$ cat config.mk
export PLATFORM = asap7
export DESIGN_NAME = hazard_ctrl
export DESIGN_NICKNAME = d
export VERILOG_FILES = /design/src/rtl/hazard_ctrl.sv
export SDC_FILE = /design/constraint.sdc
export NUM_CORES = 1
export LEC_CHECK = 0
export ABC_AREA = 0
export ABC_CLOCK_PERIOD_IN_PS = 180
export BUFFER_PORTS_ARGS = -buffer_cell BUFx2_ASAP7_75t_R
export CAP_MARGIN = 40
export CORE_ASPECT_RATIO = 0.5
export CORE_MARGIN = 1
export CORE_UTILIZATION = 35
export CORNER = TC
export DETAILED_ROUTE_END_ITERATION = 10
export PLACE_DENSITY = 0.72
export SLEW_MARGIN = 20
export SYNTH_ARGS = -nofsm -noshare
export SYNTH_HDL_FRONTEND = slang
export SYNTH_SLANG_ARGS = --single-unit
export TNS_END_PERCENT = 1
$ cat constraint.sdc
# times in ps, capacitances in fF
create_clock -name clk -period 180 [get_ports clk]
set_input_delay 18 -clock clk [delete_from_list [all_inputs] [get_ports clk]]
set_output_delay 18 -clock clk [all_outputs]
set_load 2 [all_outputs]
$ cat src/rtl/hazard_ctrl.sv
// hazard_ctrl: pipeline hazard detection and HI/LO multiply/divide busy sequencing.
//   Optional feature macro: HAZARD_PERF_EN (adds a 32-bit stall-cycle counter).
//   Ports:
//     clk, reset                          clock, synchronous active-high reset
//     ID_rs/ID_rt, ID_TuseRs/ID_TuseRt    decode operands and their Tuse (3 = unused)
//     ID_isMD                             decode holds a HI/LO instruction
//     EX_/MEM_ writeReg/timeNew/RegWrite  producer fields of the EX and MEM stages
//     EX_mdStart, EX_mdDiv                mult/div issue in EX (div when EX_mdDiv=1)
//     PC_en, IFID_en, IDEX_flush          freeze/bubble controls (combinational)
//     md_busy, md_done                    HI/LO unit busy level and completion pulse
//     stall_count                         stall cycles seen (0 without HAZARD_PERF_EN)
module hazard_ctrl #(
    parameter int MULT_CYCLES = 5,
    parameter int DIV_CYCLES  = 10
) (
    input  logic        clk,
    input  logic        reset,
    input  logic [4:0]  ID_rs,
    input  logic [4:0]  ID_rt,
    input  logic [1:0]  ID_TuseRs,
    input  logic [1:0]  ID_TuseRt,
    input  logic        ID_isMD,
    input  logic [4:0]  EX_writeReg,
    input  logic [1:0]  EX_timeNew,
    input  logic        EX_RegWrite,
    input  logic [4:0]  MEM_writeReg,
    input  logic [1:0]  MEM_timeNew,
    input  logic        MEM_RegWrite,
    input  logic        EX_mdStart,
    input  logic        EX_mdDiv,
    output logic        PC_en,
    output logic        IFID_en,
    output logic        IDEX_flush,
    output logic        md_busy,
    output logic        md_done,
    output logic [31:0] stall_count
);
    typedef enum logic {IDLE, BUSY} state_t;
    state_t     state;
    logic [3:0] cnt;
    logic       stall_rs, stall_rt, stall_md, stall;

    // Strict Tuse < Tnew: Tnew never exceeds 3, so Tuse=3 can never stall.
    assign stall_rs = (ID_rs != 5'd0) &&
        ((EX_RegWrite  && EX_writeReg  == ID_rs && ID_TuseRs < EX_timeNew) ||
         (MEM_RegWrite && MEM_writeReg == ID_rs && ID_TuseRs < MEM_timeNew));
    assign stall_rt = (ID_rt != 5'd0) &&
        ((EX_RegWrite  && EX_writeReg  == ID_rt && ID_TuseRt < EX_timeNew) ||
         (MEM_RegWrite && MEM_writeReg == ID_rt && ID_TuseRt < MEM_timeNew));
    assign stall_md   = ID_isMD && (EX_mdStart || md_busy);
    assign stall      = stall_rs || stall_rt || stall_md;
    assign PC_en      = !stall;
    assign IFID_en    = !stall;
    assign IDEX_flush = stall;
    assign md_busy    = (state == BUSY);

    // Starts arriving while BUSY are ignored; stall_md keeps them out of EX.
    always_ff @(posedge clk) begin
        if (reset) begin
            state   <= IDLE;
            cnt     <= 4'd0;
            md_done <= 1'b0;
        end else begin
            md_done <= 1'b0;
            if (state == IDLE) begin
                if (EX_mdStart) begin
                    cnt   <= EX_mdDiv ? 4'(DIV_CYCLES) : 4'(MULT_CYCLES);
                    state <= BUSY;
                end
            end else begin
                cnt <= cnt - 4'd1;
                if (cnt == 4'd1) begin
                    state   <= IDLE;
                    md_done <= 1'b1;
                end
            end
        end
    end

`ifdef HAZARD_PERF_EN
    logic [31:0] stall_cnt;
    always_ff @(posedge clk) begin
        if (reset)
            stall_cnt <= 32'd0;
        else if (stall)
            stall_cnt <= stall_cnt + 32'd1;
    end
    assign stall_count = stall_cnt;
`else
    assign stall_count = 32'd0;
`endif
endmodule

### Word level (Yosys, flattened, before mapping)

Index checks and enable logic that the tools add are counted.

| word-level totals | value |
|---|---|
| register bits | 6 |
| output and inout port bits | 37 |

| operators by class | value |
|---|---|
| add/sub/neg operators | 1 |
| magnitude comparators | 4 |
| eq/ne operators | 5 |
| mux-type cells | 7 |
| bitwise operators | 1 |
| reductions and logical operators | 21 |

Operators by type and width:

| cell | number |
|---|---|
| $eq A5 B5 Y1 | 4 |
| $mux W4 | 3 |
| $logic_and A1 B1 Y1 | 11 |
| $reduce_bool A5 Y1 | 2 |
| $lt A2 B2 Y1 | 4 |
| $logic_or A1 B1 Y1 | 5 |
| $eq A4 B1 Y1 const B | 1 |
| $mux W1 | 4 |
| $sub A4 B1 Y4 const B | 1 |
| $reduce_bool A2 Y1 | 1 |
| $reduce_or A2 Y1 | 1 |
| $logic_not A1 Y1 | 1 |
| $not A1 Y1 | 1 |

### Depth between registers and ports, before layout

Gate-level depths: netlist of run 1.

| depth | value |
|---|---|
| depth after elaboration | 8 |
| gate-level depth with buffers | 6 |

### Worst setup path before layout of run 1

OpenSTA, ideal clock, no wires.

| timing | value |
|---|---|
| path kind | flip-flop to output port |
| start | register state, in the netlist md_busy |
| end | output port PC_en |
| arrival time | 191.4 ps |
| data required time | 162.0 ps |
| setup slack | -29.4 ps |
| cell stages (with the launch flop) | 7 |
| path buffers | 2 |
| path through | DFFHQNx1 > BUFx6f > INVx4 > OR2x2 > AND2x2 > AOI221x1 > BUFx2 |

| on the way | value |
|---|---|
| word-level cells in the longest chain between the ends | 4 |

Ends and longest elaborated chain:

| what | RTL line | source |
|---|---|---|
| start, declared | 39 | `state_t state;` |
| start signal, assigned | 60 | `state <= IDLE;` |
| start signal, assigned | 68 | `state <= BUSY;` |
| start signal, assigned | 73 | `state <= IDLE;` |
| $logic_or A1 B1 Y1 | 50 | `assign stall_md = ID_isMD && (EX_mdStart \|\| md_busy);` |
| $logic_and A1 B1 Y1 | 50 |  |
| $logic_or A1 B1 Y1 | 51 | `assign stall = stall_rs \|\| stall_rt \|\| stall_md;` |
| $logic_not A1 Y1 | - |  |
| end, declared | 31 | `output logic PC_en,` |

Every way passes these cells.

### Worst setup path after layout of run 1

| timing | value |
|---|---|
| start | register state, in the netlist md_busy |
| end | output port IDEX_flush |

| on the way | value |
|---|---|
| word-level cells in the longest chain between the ends | 3 |

Ends and longest elaborated chain:

| what | RTL line | source |
|---|---|---|
| $logic_or A1 B1 Y1 | 50 |  |
| $logic_and A1 B1 Y1 | 50 |  |
| $logic_or A1 B1 Y1 | 51 |  |
| end, declared | 33 | `output logic IDEX_flush,` |

Every way passes these cells.

==> impl_metrics.csv, run 1 <==
group,metric,value,unit
routing,ant_nets,0,
routing,first_iter_violations,7,
routing,drt_pass1_iterations,3,
worst_hold_path,hp-class,"input pin to flip-flop",
yosys,synthTopCellsByArea,"BUFx2 (18%), XNOR2x2 (16%), DFFHQNx1 (13%)",
cts,clk_pin_slew_worst_paths,13,ps
die,initial_core_util,0.376,
timing,finalCriticalPeriod,231,ps
timing,finalWorstSetupSlack,-50.9,ps
power_and_ir_drop,max-vdd-ir-drop,0.00244,V
die,rows,15,
yosys,netlist_instances,117,
cells_and_area,post-route-util,0.498,
setup_path,cp_max_fo,2,
yosys,async_flop_share,0,
cts,tritoncts,"done",
yosys,yosys.cell_count.top_type,"BUFx2",
routing,wl_m2,91,um
setup_path,cp_slowest_cell,"DFFHQNx1",
setup_path,critPathBufInv,2,
global_routing,grt_start_max_net_pins,8,
setup_path,crit_required,162,ps
timing,final_max_slew_viol_count,0,
setup_path,crit_type,"flip-flop to output pin",
power_and_ir_drop,powerDensity,10100,mW/mm2
timing,finalClockSkew,1.71,ps
timing,relSlewSlack,0.843,
yosys,synth_commonest_cells,"BUFx2 (33), XNOR2x2 (13), INVx1 (9)",
timing,worstMarginPinSlew,50.2,ps
die,die_h,6.32,um
placed_design,dp.cells,193,
cts,worstSkewPairLatency,36,ps
cells_and_area,nets,207,
power_and_ir_drop,p_leak,13.0,nW
placed_design,gp_congestion,0.545,
timing,finalHoldViolations,0,
timing,tns,-213,ps
setup_path,critPathMaxStageDelay,66,ps
global_routing,gr-usage-all-layers,0.0553,
setup_path,critPathTopFamily,"flip-flops",
die,core_area,34.8,um2
timing,finalSetupViolations,10,
routing,avgViaCountPerCell,5.61,
yosys,ys_ff_latch,6,
timing,period_share,1.28,
cts,cts-root-buf,"BUFx2",
timing,fmax,4330,MHz
die,dieArea,67.2,um2
die,io_pins,72,
placed_design,numPortBuffers,39,
outcome,outcome,"finished, violations left",
global_routing,gr-total-overflow,0,
yosys,ys_types,25,
cts,clk_path_buf_depth,2,
routing,m3WireLength,127,um
setup_path,r2r-start,"md_busy$_SDFF_PP0_",
cts,numCtsBuffers,3,
outcome,failed_checks,"setup timing",
routing,post_drt_wl_per_cell,1.51,um
routing,m4_length,41,um
yosys,yosys_warnings,1,
yosys,synth_area,13.1,um2
yosys,post-synth-top-area-cell,"BUFx2",
yosys,seq_area_frac_synth,0.134,
flow_run,maxCapViolCount,0,
die,dieWidth,10.6,um
placed_design,placed_area,16.6,um2
setup_path,endpoint_kind,"output pin",
routing,via_count,1121,
global_routing,grt_pass1_wl,486,um
power_and_ir_drop,p_total,0.174,mW
setup_path,path_cells,"INVx5 -> OR2x6 -> AND2x4 -> AO221x2 -> BUFx6f",
cts,cts.sinks,6,
placed_design,dp_hpwl,266,um
timing,rsz0062_at_grt,"yes",
routing,drc,0,
worst_hold_path,worst_hold_startpoint,"reset",
yosys,synthFlopType,"DFFHQNx1",
yosys,synth_top_area_share,0.184,
cells_and_area,final_cells,200,
cells_and_area,drive_above_1_share,0.512,
setup_path,cp-startpoint,"md_busy$_SDFF_PP0_",
cells_and_area,diodes,0,
cells_and_area,syn_to_final_growth,32.6,%
cts,htree_levels,1,
yosys,postSynthAreaPerCell,0.112,um2
routing,routed_wl,302,um
global_routing,grt_pass1_vias,1203,
cells_and_area,finalInstanceArea,17.3,um2
setup_path,cp.arrival,213,ps
setup_path,start_kind,"flip-flop",
area by class of cell:
| cell class | count | area (um2) |
|---|---|---|
| tap | 30 | 0.875 |
| fill | 195 | 17.5 |
| sequential | 6 | 1.75 |
| inverter | 10 | 0.496 |
| timing repair buffer | 53 | 4.20 |
| multi-input combinational | 66 | 8.38 |
| tie | 32 | 1.40 |
| clock buffer | 3 | 0.219 |
worst reg2reg max path: cells and delay by family (launching register included):
kind	cells	stage delay, ps
flops	1	66
buf+inv	3	53
simple gates	2	46
compound gates	2	30
cell families (layout without fill, tap and decap cells):
kind of cell | Yosys count | after routing | synth area share
AND/OR/NAND/NOR | 24 | 24 | 0.171
XOR/XNOR | 20 | 20 | 0.253
AO/OA/AOI/OAI | 22 | 22 | 0.206
other | 1 | 32 | 0.00335
buffers and inverters | 44 | 66 | 0.232
flip-flops | 6 | 6 | 0.134
path summary, 6_finish.rpt:
check	endpoint	slack, ps	cells after the start
setup / recovery	IDEX_flush	-51	5
hold / removal	cnt[2]$_SDFFE_PP0P_	14	3
setup reg to reg	cnt[0]$_SDFFE_PP0P_	-26	7
hold reg to reg	md_done$_SDFF_PP0_	68	1
what timing repair did:
action / in CTS / in global routing
pin swaps: 2 / 1
hold buffers: 1 / 0
resized for setup: 4 / 2
hold endpoints to repair: 2 / 0
endpoints found under the setup margin: 6 / 8
setup buffers: 2 / 1
layer usage:
metal	GRT usage	share of wire
M7	0	0
M6	0	0
M5	0.0429	0.14
M4	0.0341	0.14
M3	0.0979	0.42
M2	0.101	0.30
per-stage QoR:
step                      hold WS [ps]  setup slack [ps]
after CTS                         13.8             -51.8
after floorplan                   15.2             -20.3
final                             14.1             -50.9
after global routing              14.0             -56.9
after global placement            37.2             -37.4
after detailed placement          37.9             -39.0
power by group:
part	leakage [nW]	internal [mW]	switching (mW)
Combinational	11.4	0.0531	0.0425
Sequential	1.35	0.0444	0.00385
Clock	0.205	0.0169	0.0136
cells in the final DEF (no fill, tap or decap), types with 2 or more instances in the layout:
| master | synthesis | layout |
|---|---|---|
| NOR2x1 | 2 | 2 |
| AO22x1 | 3 | 3 |
| DFFHQNx1 | 6 | 6 |
| OA222x2 | 2 | 2 |
| OR5x1 | 2 | 2 |
| AND4x1 | 5 | 5 |
| BUFx3 | 0 | 15 |
| XNOR2x2 | 13 | 13 |
| INVx1 | 9 | 9 |
| OA211x2 | 3 | 3 |
| AND3x1 | 6 | 6 |
| AO21x1 | 4 | 4 |
| BUFx2 | 33 | 39 |
| XNOR2x1 | 7 | 7 |
| OA21x2 | 5 | 5 |
| AND2x2 | 5 | 4 |
| NAND2x1 | 3 | 3 |
| TIELOx1 | 1 | 32 |
flip-flops by register name (all words and copies together) (netlist names):
name     flops
md_busy      1
cnt          4
md_done      1
Note: power is estimated with default switching activity, not from simulation.
==> run 2, diff against run 1 <==
--- a/config.mk
+++ b/config.mk
@@ -13,8 +13,9 @@
 export CORE_MARGIN = 1
 export CORE_UTILIZATION = 35
 export CORNER = TC
+export CTS_BUF_LIST = BUFx4_ASAP7_75t_R BUFx8_ASAP7_75t_R
 export DETAILED_ROUTE_END_ITERATION = 10
-export PLACE_DENSITY = 0.72
+export PLACE_DENSITY = 0.68
 export SLEW_MARGIN = 20
 export SYNTH_ARGS = -nofsm -noshare
 export SYNTH_HDL_FRONTEND = slang
==> run 2 against run 1 <==
Effect of this change: the run still ends with setup timing unresolved; hold slack lost 8.6 ps; die area is the same; global-route usage grew 0.18 points; non-clock buffer count grew 3; largest power group unchanged; power grew 8.9%; register-to-register slack lost 3 ps; largest cell class unchanged; clock power grew 43%; setup slack lost 11 ps; critical path type unchanged; first-iteration DRC count grew to 5.4 times the previous value; fmax shrank 4.4%; sequential power is essentially flat.
==> impl_metrics.csv, run 2 (synthesized netlist as in run 1, its figures left out) <==
group,metric,value,unit
outcome,outcome,"finished, violations left",
outcome,failed_checks,"setup timing",
timing,relSlewSlack,0.851,
power_and_ir_drop,max-vdd-ir-drop,0.00252,V
global_routing,grt_pass1_vias,1237,
cts,htree_levels,1,
worst_hold_path,worstHoldEndpoint,"cnt[2]$_SDFFE_PP0P_",
setup_path,cp_max_fo,2,
setup_path,cp_slowest_cell,"DFFHQNx1",
timing,finalSetupViolations,10,
cells_and_area,final_cells,203,
setup_path,cp.arrival,223,ps
routing,drc,0,
flow_run,maxCapViolCount,0,
cells_and_area,nets,210,
routing,post_drt_wl_per_cell,1.51,um
timing,finalClockSkew,1.14,ps
die,io_pins,72,
routing,wl_m2,85,um
placed_design,dp_hpwl,280,um
placed_design,gp_congestion,0.492,
cells_and_area,final_cell_mix,"BUFx2 (36), TIELOx1 (32), BUFx3 (17)",
routing,drt_pass1_iterations,2,
timing,worstMarginPinSlew,47.5,ps
global_routing,grt_pass1_wl,491,um
setup_path,critPathMaxStageDelay,66,ps
cells_and_area,largest_reg_flops,4,
timing,period_share,1.34,
cts,clk_path_buf_depth,2,
cts,clk_pin_slew_worst_paths,11,ps
setup_path,crit_type,"flip-flop to output pin",
setup_path,reg2reg_slack,-29,ps
setup_path,start_kind,"flip-flop",
die,rows,15,
worst_hold_path,hold_depth,3,
setup_path,path_cells,"INVx5 -> OR2x6 -> AND2x4 -> AO221x2 -> BUFx6f",
cells_and_area,regMostFlops,"cnt",
routing,first_iter_violations,38,
placed_design,numPortBuffers,39,
setup_path,r2r-start,"md_busy$_SDFF_PP0_",
cells_and_area,post-route-util,0.510,
die,dieArea,67.2,um2
timing,finalCriticalPeriod,241,ps
worst_hold_path,hp-class,"input pin to flip-flop",
global_routing,gr-usage-all-layers,0.0571,
cells_and_area,diodes,0,
setup_path,reg2regPathDepth,7,
cells_and_area,layout.cells.most_common,"BUFx2",
timing,rsz0062_at_grt,"yes",
setup_path,endpoint_kind,"output pin",
cells_and_area,multi_input_area,8.38,um2
die,core_area,34.8,um2
routing,routed_wl,307,um
routing,m4_length,44,um
global_routing,gr-total-overflow,0,
power_and_ir_drop,powerDensity,10700,mW/mm2
routing,avgViaCountPerCell,5.60,
routing,ant_nets,0,
global_routing,grt_start_max_net_pins,8,
cells_and_area,syn_to_final_growth,35.7,%
cts,tritoncts,"done",
power_and_ir_drop,p_total,0.190,mW
setup_path,reg2reg_to,"cnt[3]$_SDFFE_PP0P_",
routing,via_count,1136,
cells_and_area,drive_above_1_share,0.520,
cells_and_area,sequential_cell_area,1.75,um2
die,die_h,6.32,um
cts,cts.sinks,6,
timing,finalHoldViolations,0,
die,dieWidth,10.6,um
timing,fmax,4140,MHz
timing,final_max_slew_viol_count,0,
worst_hold_path,worst_hold_startpoint,"reset",
cts,numCtsBuffers,3,
placed_design,dp.cells,196,
routing,top_layer,"M5",
cells_and_area,fill_cells,197,
cts,cts-root-buf,"BUFx4",
die,initial_core_util,0.376,
routing,m3WireLength,134,um
power_and_ir_drop,p_leak,13.6,nW
timing,finalWorstSetupSlack,-61.5,ps
cts,worstSkewPairLatency,45,ps
placed_design,dpl_worst_slack,-35.1,ps
setup_path,crit_required,162,ps
run 2: changes by cell type in the layout (fill, tap and decap cells not counted), sizes merged:
cell  change
BUF       +3
run 2: worst max path at each step:
stage                                   from          to  depth (start not counted)
after floorplan           md_busy$_SDFF_PP0_       PC_en                          6
after global placement              ID_rs[4]  IDEX_flush                          7
after detailed placement            ID_rs[4]  IDEX_flush                          7
after CTS                 md_busy$_SDFF_PP0_  IDEX_flush                          5
after global routing      md_busy$_SDFF_PP0_  IDEX_flush                          5
final                     md_busy$_SDFF_PP0_  IDEX_flush                          5
run 2: what timing repair did:
| action | 4_1_cts | 5_1_grt |
|---|---|---|
| gates cloned | 0 | 0 |
| hold buffers | 1 | 0 |
| gates resized for setup | 6 | 2 |
| setup endpoints to repair | 5 | 8 |
| hold endpoints to repair | 2 | 0 |
| setup buffers | 1 | 2 |
| pin swaps | 2 | 2 |
run 2: metrics by stage:
step | setup TNS [ps] | hold WS, ps | area, um2
floorplan | -47.8 | 15.2 | 14.6
global placement | -107 | 38.3 | 16.9
detailed placement | -112 | 38.3 | 16.9
CTS | -218 | 5.67 | 17.5
global route | -353 | 5.73 | 17.7
finish | -311 | 5.57 | 17.7
run 2: worst max-delay path, delay by kind of cell, from the launching register on:
| kind | cells | cell delay [ps] |
|---|---|---|
| simple gates | 2 | 45 |
| flops | 1 | 66 |
| buf+inv | 2 | 29 |
| compound gates | 1 | 36 |
run 2: per-layer routing:
layer,vias up,GRT usage
M7,-,0
M6,0,0
M5,0,0.0429
M4,52,0.0299
M3,119,0.111
M2,528,0.0992
M1,437,-
run 2: report_power, final:
part	internal (mW)	switching, mW	total [mW]
logic	0.0551	0.0430	0.0981
registers	0.0444	0.00373	0.0481
clock network	0.0297	0.0139	0.0436
run 2: final cells by class:
type	count	area share
clock buffer	3	0.0173
inverter	10	0.0280
tie	32	0.0789
sequential	6	0.0987
multi-input combinational	66	0.473
timing repair buffer	56	0.255
tap	30	0.0493
==> run 3, diff against run 2 <==
--- a/config.mk
+++ b/config.mk
@@ -9,11 +9,11 @@
 export ABC_CLOCK_PERIOD_IN_PS = 180
 export BUFFER_PORTS_ARGS = -buffer_cell BUFx2_ASAP7_75t_R
 export CAP_MARGIN = 40
-export CORE_ASPECT_RATIO = 0.5
 export CORE_MARGIN = 1
 export CORE_UTILIZATION = 35
 export CORNER = TC
 export CTS_BUF_LIST = BUFx4_ASAP7_75t_R BUFx8_ASAP7_75t_R
+export CTS_CLUSTER_SIZE = 25
 export DETAILED_ROUTE_END_ITERATION = 10
 export PLACE_DENSITY = 0.68
 export SLEW_MARGIN = 20
==> run 3 against run 2 <==
Effect of this change: the flow still finishes with violations (setup timing); register-to-register slack improved by 7 ps; clock power about the same; critical endpoint unchanged; via count decreased by 2.1%; first-iteration DRC count decreased by 61%; utilization decreased by 0.66 points; sequential share of layout area decreased by 0.19 points; sequential power about the same; final cell count increased by 6.9%; hold slack got worse by 1.2 ps; fmax increased by 1.0%; critical path type unchanged; critical path depth unchanged; combinational power decreased by 0.4%.
==> impl_metrics.csv, run 3 (synthesized netlist as in run 1, its figures left out) <==
group,metric,value,unit
outcome,outcome,"finished, violations left",
outcome,failed_checks,"setup timing",
timing,finalCriticalPeriod,239,ps
die,io_pins,72,
setup_path,path_cells,"INVx5 -> OR2x6 -> AND2x4 -> AO221x2 -> BUFx6f",
cells_and_area,layout.cells.most_common,"BUFx2",
cells_and_area,regMostFlops,"cnt",
setup_path,cp_slowest_cell,"DFFHQNx1",
routing,avgViaCountPerCell,5.12,
timing,final_max_slew_viol_count,0,
global_routing,gr-total-overflow,0,
setup_path,crit_required,162,ps
timing,whs,4.36,ps
worst_hold_path,hp-class,"input pin to flip-flop",
global_routing,gr-usage-all-layers,0.0603,
routing,routed_wl,310,um
routing,drc,0,
die,core_area,35.9,um2
global_routing,grt_pass1_wl,499,um
routing,via_count,1112,
setup_path,endpoint_kind,"output pin",
setup_path,critPathBufInv,2,
setup_path,r2r-start,"md_busy$_SDFF_PP0_",
worst_hold_path,worst_hold_startpoint,"reset",
timing,relSlewSlack,0.853,
placed_design,gp_congestion,0.501,
cts,htree_levels,1,
die,dieArea,65.8,um2
setup_path,crit_type,"flip-flop to output pin",
routing,first_iter_violations,15,
placed_design,numPortBuffers,39,
setup_path,critPathMaxStageDelay,65,ps
power_and_ir_drop,max-vdd-ir-drop,0.00221,V
flow_run,maxCapViolCount,0,
die,die_h,8.11,um
cts,clk_path_buf_depth,2,
setup_path,start_kind,"flip-flop",
cts,clk_pin_slew_worst_paths,11,ps
timing,rsz0062_at_grt,"yes",
cells_and_area,syn_to_final_growth,38.4,%
power_and_ir_drop,powerDensity,10500,mW/mm2
timing,period_share,1.33,
cts,cts.sinks,6,
power_and_ir_drop,p_total,0.189,mW
timing,worstMarginPinSlew,47.1,ps
timing,finalClockSkew,0.780,ps
timing,finalWorstSetupSlack,-59.0,ps
setup_path,cp-startpoint,"md_busy$_SDFF_PP0_",
power_and_ir_drop,p_leak,13.5,nW
cts,cts-root-buf,"BUFx4",
cells_and_area,drive_above_1_share,0.520,
timing,finalSetupViolations,7,
cells_and_area,nets,210,
setup_path,cp_max_fo,2,
routing,drt_pass1_iterations,3,
placed_design,dp.cells,212,
cells_and_area,diodes,0,
cts,numCtsBuffers,3,
setup_path,reg2reg_slack,-22,ps
placed_design,dpl_worst_slack,-35.8,ps
routing,post_drt_wl_per_cell,1.43,um
cts,tritoncts,"done",
timing,fmax,4180,MHz
timing,tns,-208,ps
routing,ant_nets,0,
global_routing,grt_pass1_vias,1185,
cells_and_area,final_cells,217,
setup_path,critPathTopFamily,"flip-flops",
die,dieWidth,8.11,um
placed_design,dp_hpwl,288,um
setup_path,cp.arrival,221,ps
cts,worstSkewPairLatency,45,ps
cells_and_area,largest_reg_flops,4,
timing,finalHoldViolations,0,
die,initial_core_util,0.364,
cells_and_area,final_cell_mix,"BUFx2 (36), TIELOx1 (32), BUFx3 (18)",
global_routing,grt_start_max_net_pins,8,
die,rows,22,
-- run 3: timing repair --
action	in CTS	in global routing
setup buffers	1	0
hold endpoints to repair	2	0
endpoints found under the setup margin	5	8
gates resized for setup	5	1
pin swaps	2	0
hold buffers	1	0
-- run 3: worst paths after layout --
path	end	cells past startpoint
worst max-delay path	IDEX_flush	5
worst min-delay path	cnt[1]$_SDFFE_PP0P_	3
worst max register to register	cnt[0]$_SDFFE_PP0P_	7
worst min register to register	md_done$_SDFF_PP0_	1
-- run 3: per-layer routing --
| layer | global-route usage | wire (um) |
|---|---|---|
| M2 | 0.0979 | 93 |
| M3 | 0.121 | 141 |
| M4 | 0.0437 | 46 |
| M5 | 0.0354 | 28 |
| M6 | 0 | 0 |
| M7 | 0 | 0 |
-- run 3: power by group --
group | leakage, nW | switching, mW | total (mW) | internal, mW
registers | 1.35 | 0.00345 | 0.0479 | 0.0444
logic | 11.7 | 0.0432 | 0.0977 | 0.0544
clock network | 0.358 | 0.0140 | 0.0437 | 0.0297
total | 13.5 | 0.0607 | 0.189 | 0.129
-- run 3: final cells by class --
cell class	count	area (um2)
Tap cell	44	1.28
Tie cell	32	1.40
Inverter	10	0.496
Sequential cell	6	1.75
Fill cell	204	17.8
Multi-Input combinational cell	66	8.38
Timing Repair Buffer	56	4.46
Clock buffer	3	0.306
-- run 3: per-stage QoR --
| stage | instance area [um2] | util |
|---|---|---|
| 6_report | 18.1 | 0.503 |
| 5_1_grt | 18.1 | 0.503 |
| 4_1_cts | 18.0 | 0.502 |
| 3_5_place_dp | 17.5 | 0.486 |
| 3_3_place_gp | 17.5 | 0.486 |
| 2_1_floorplan | 14.6 | - |
-- run 3: worst min-delay path, delay by kind of cell --
kind / cells / cell delay (ps)
buffers and inverters: 2 / 33
AND/OR/NAND/NOR: 1 / 11
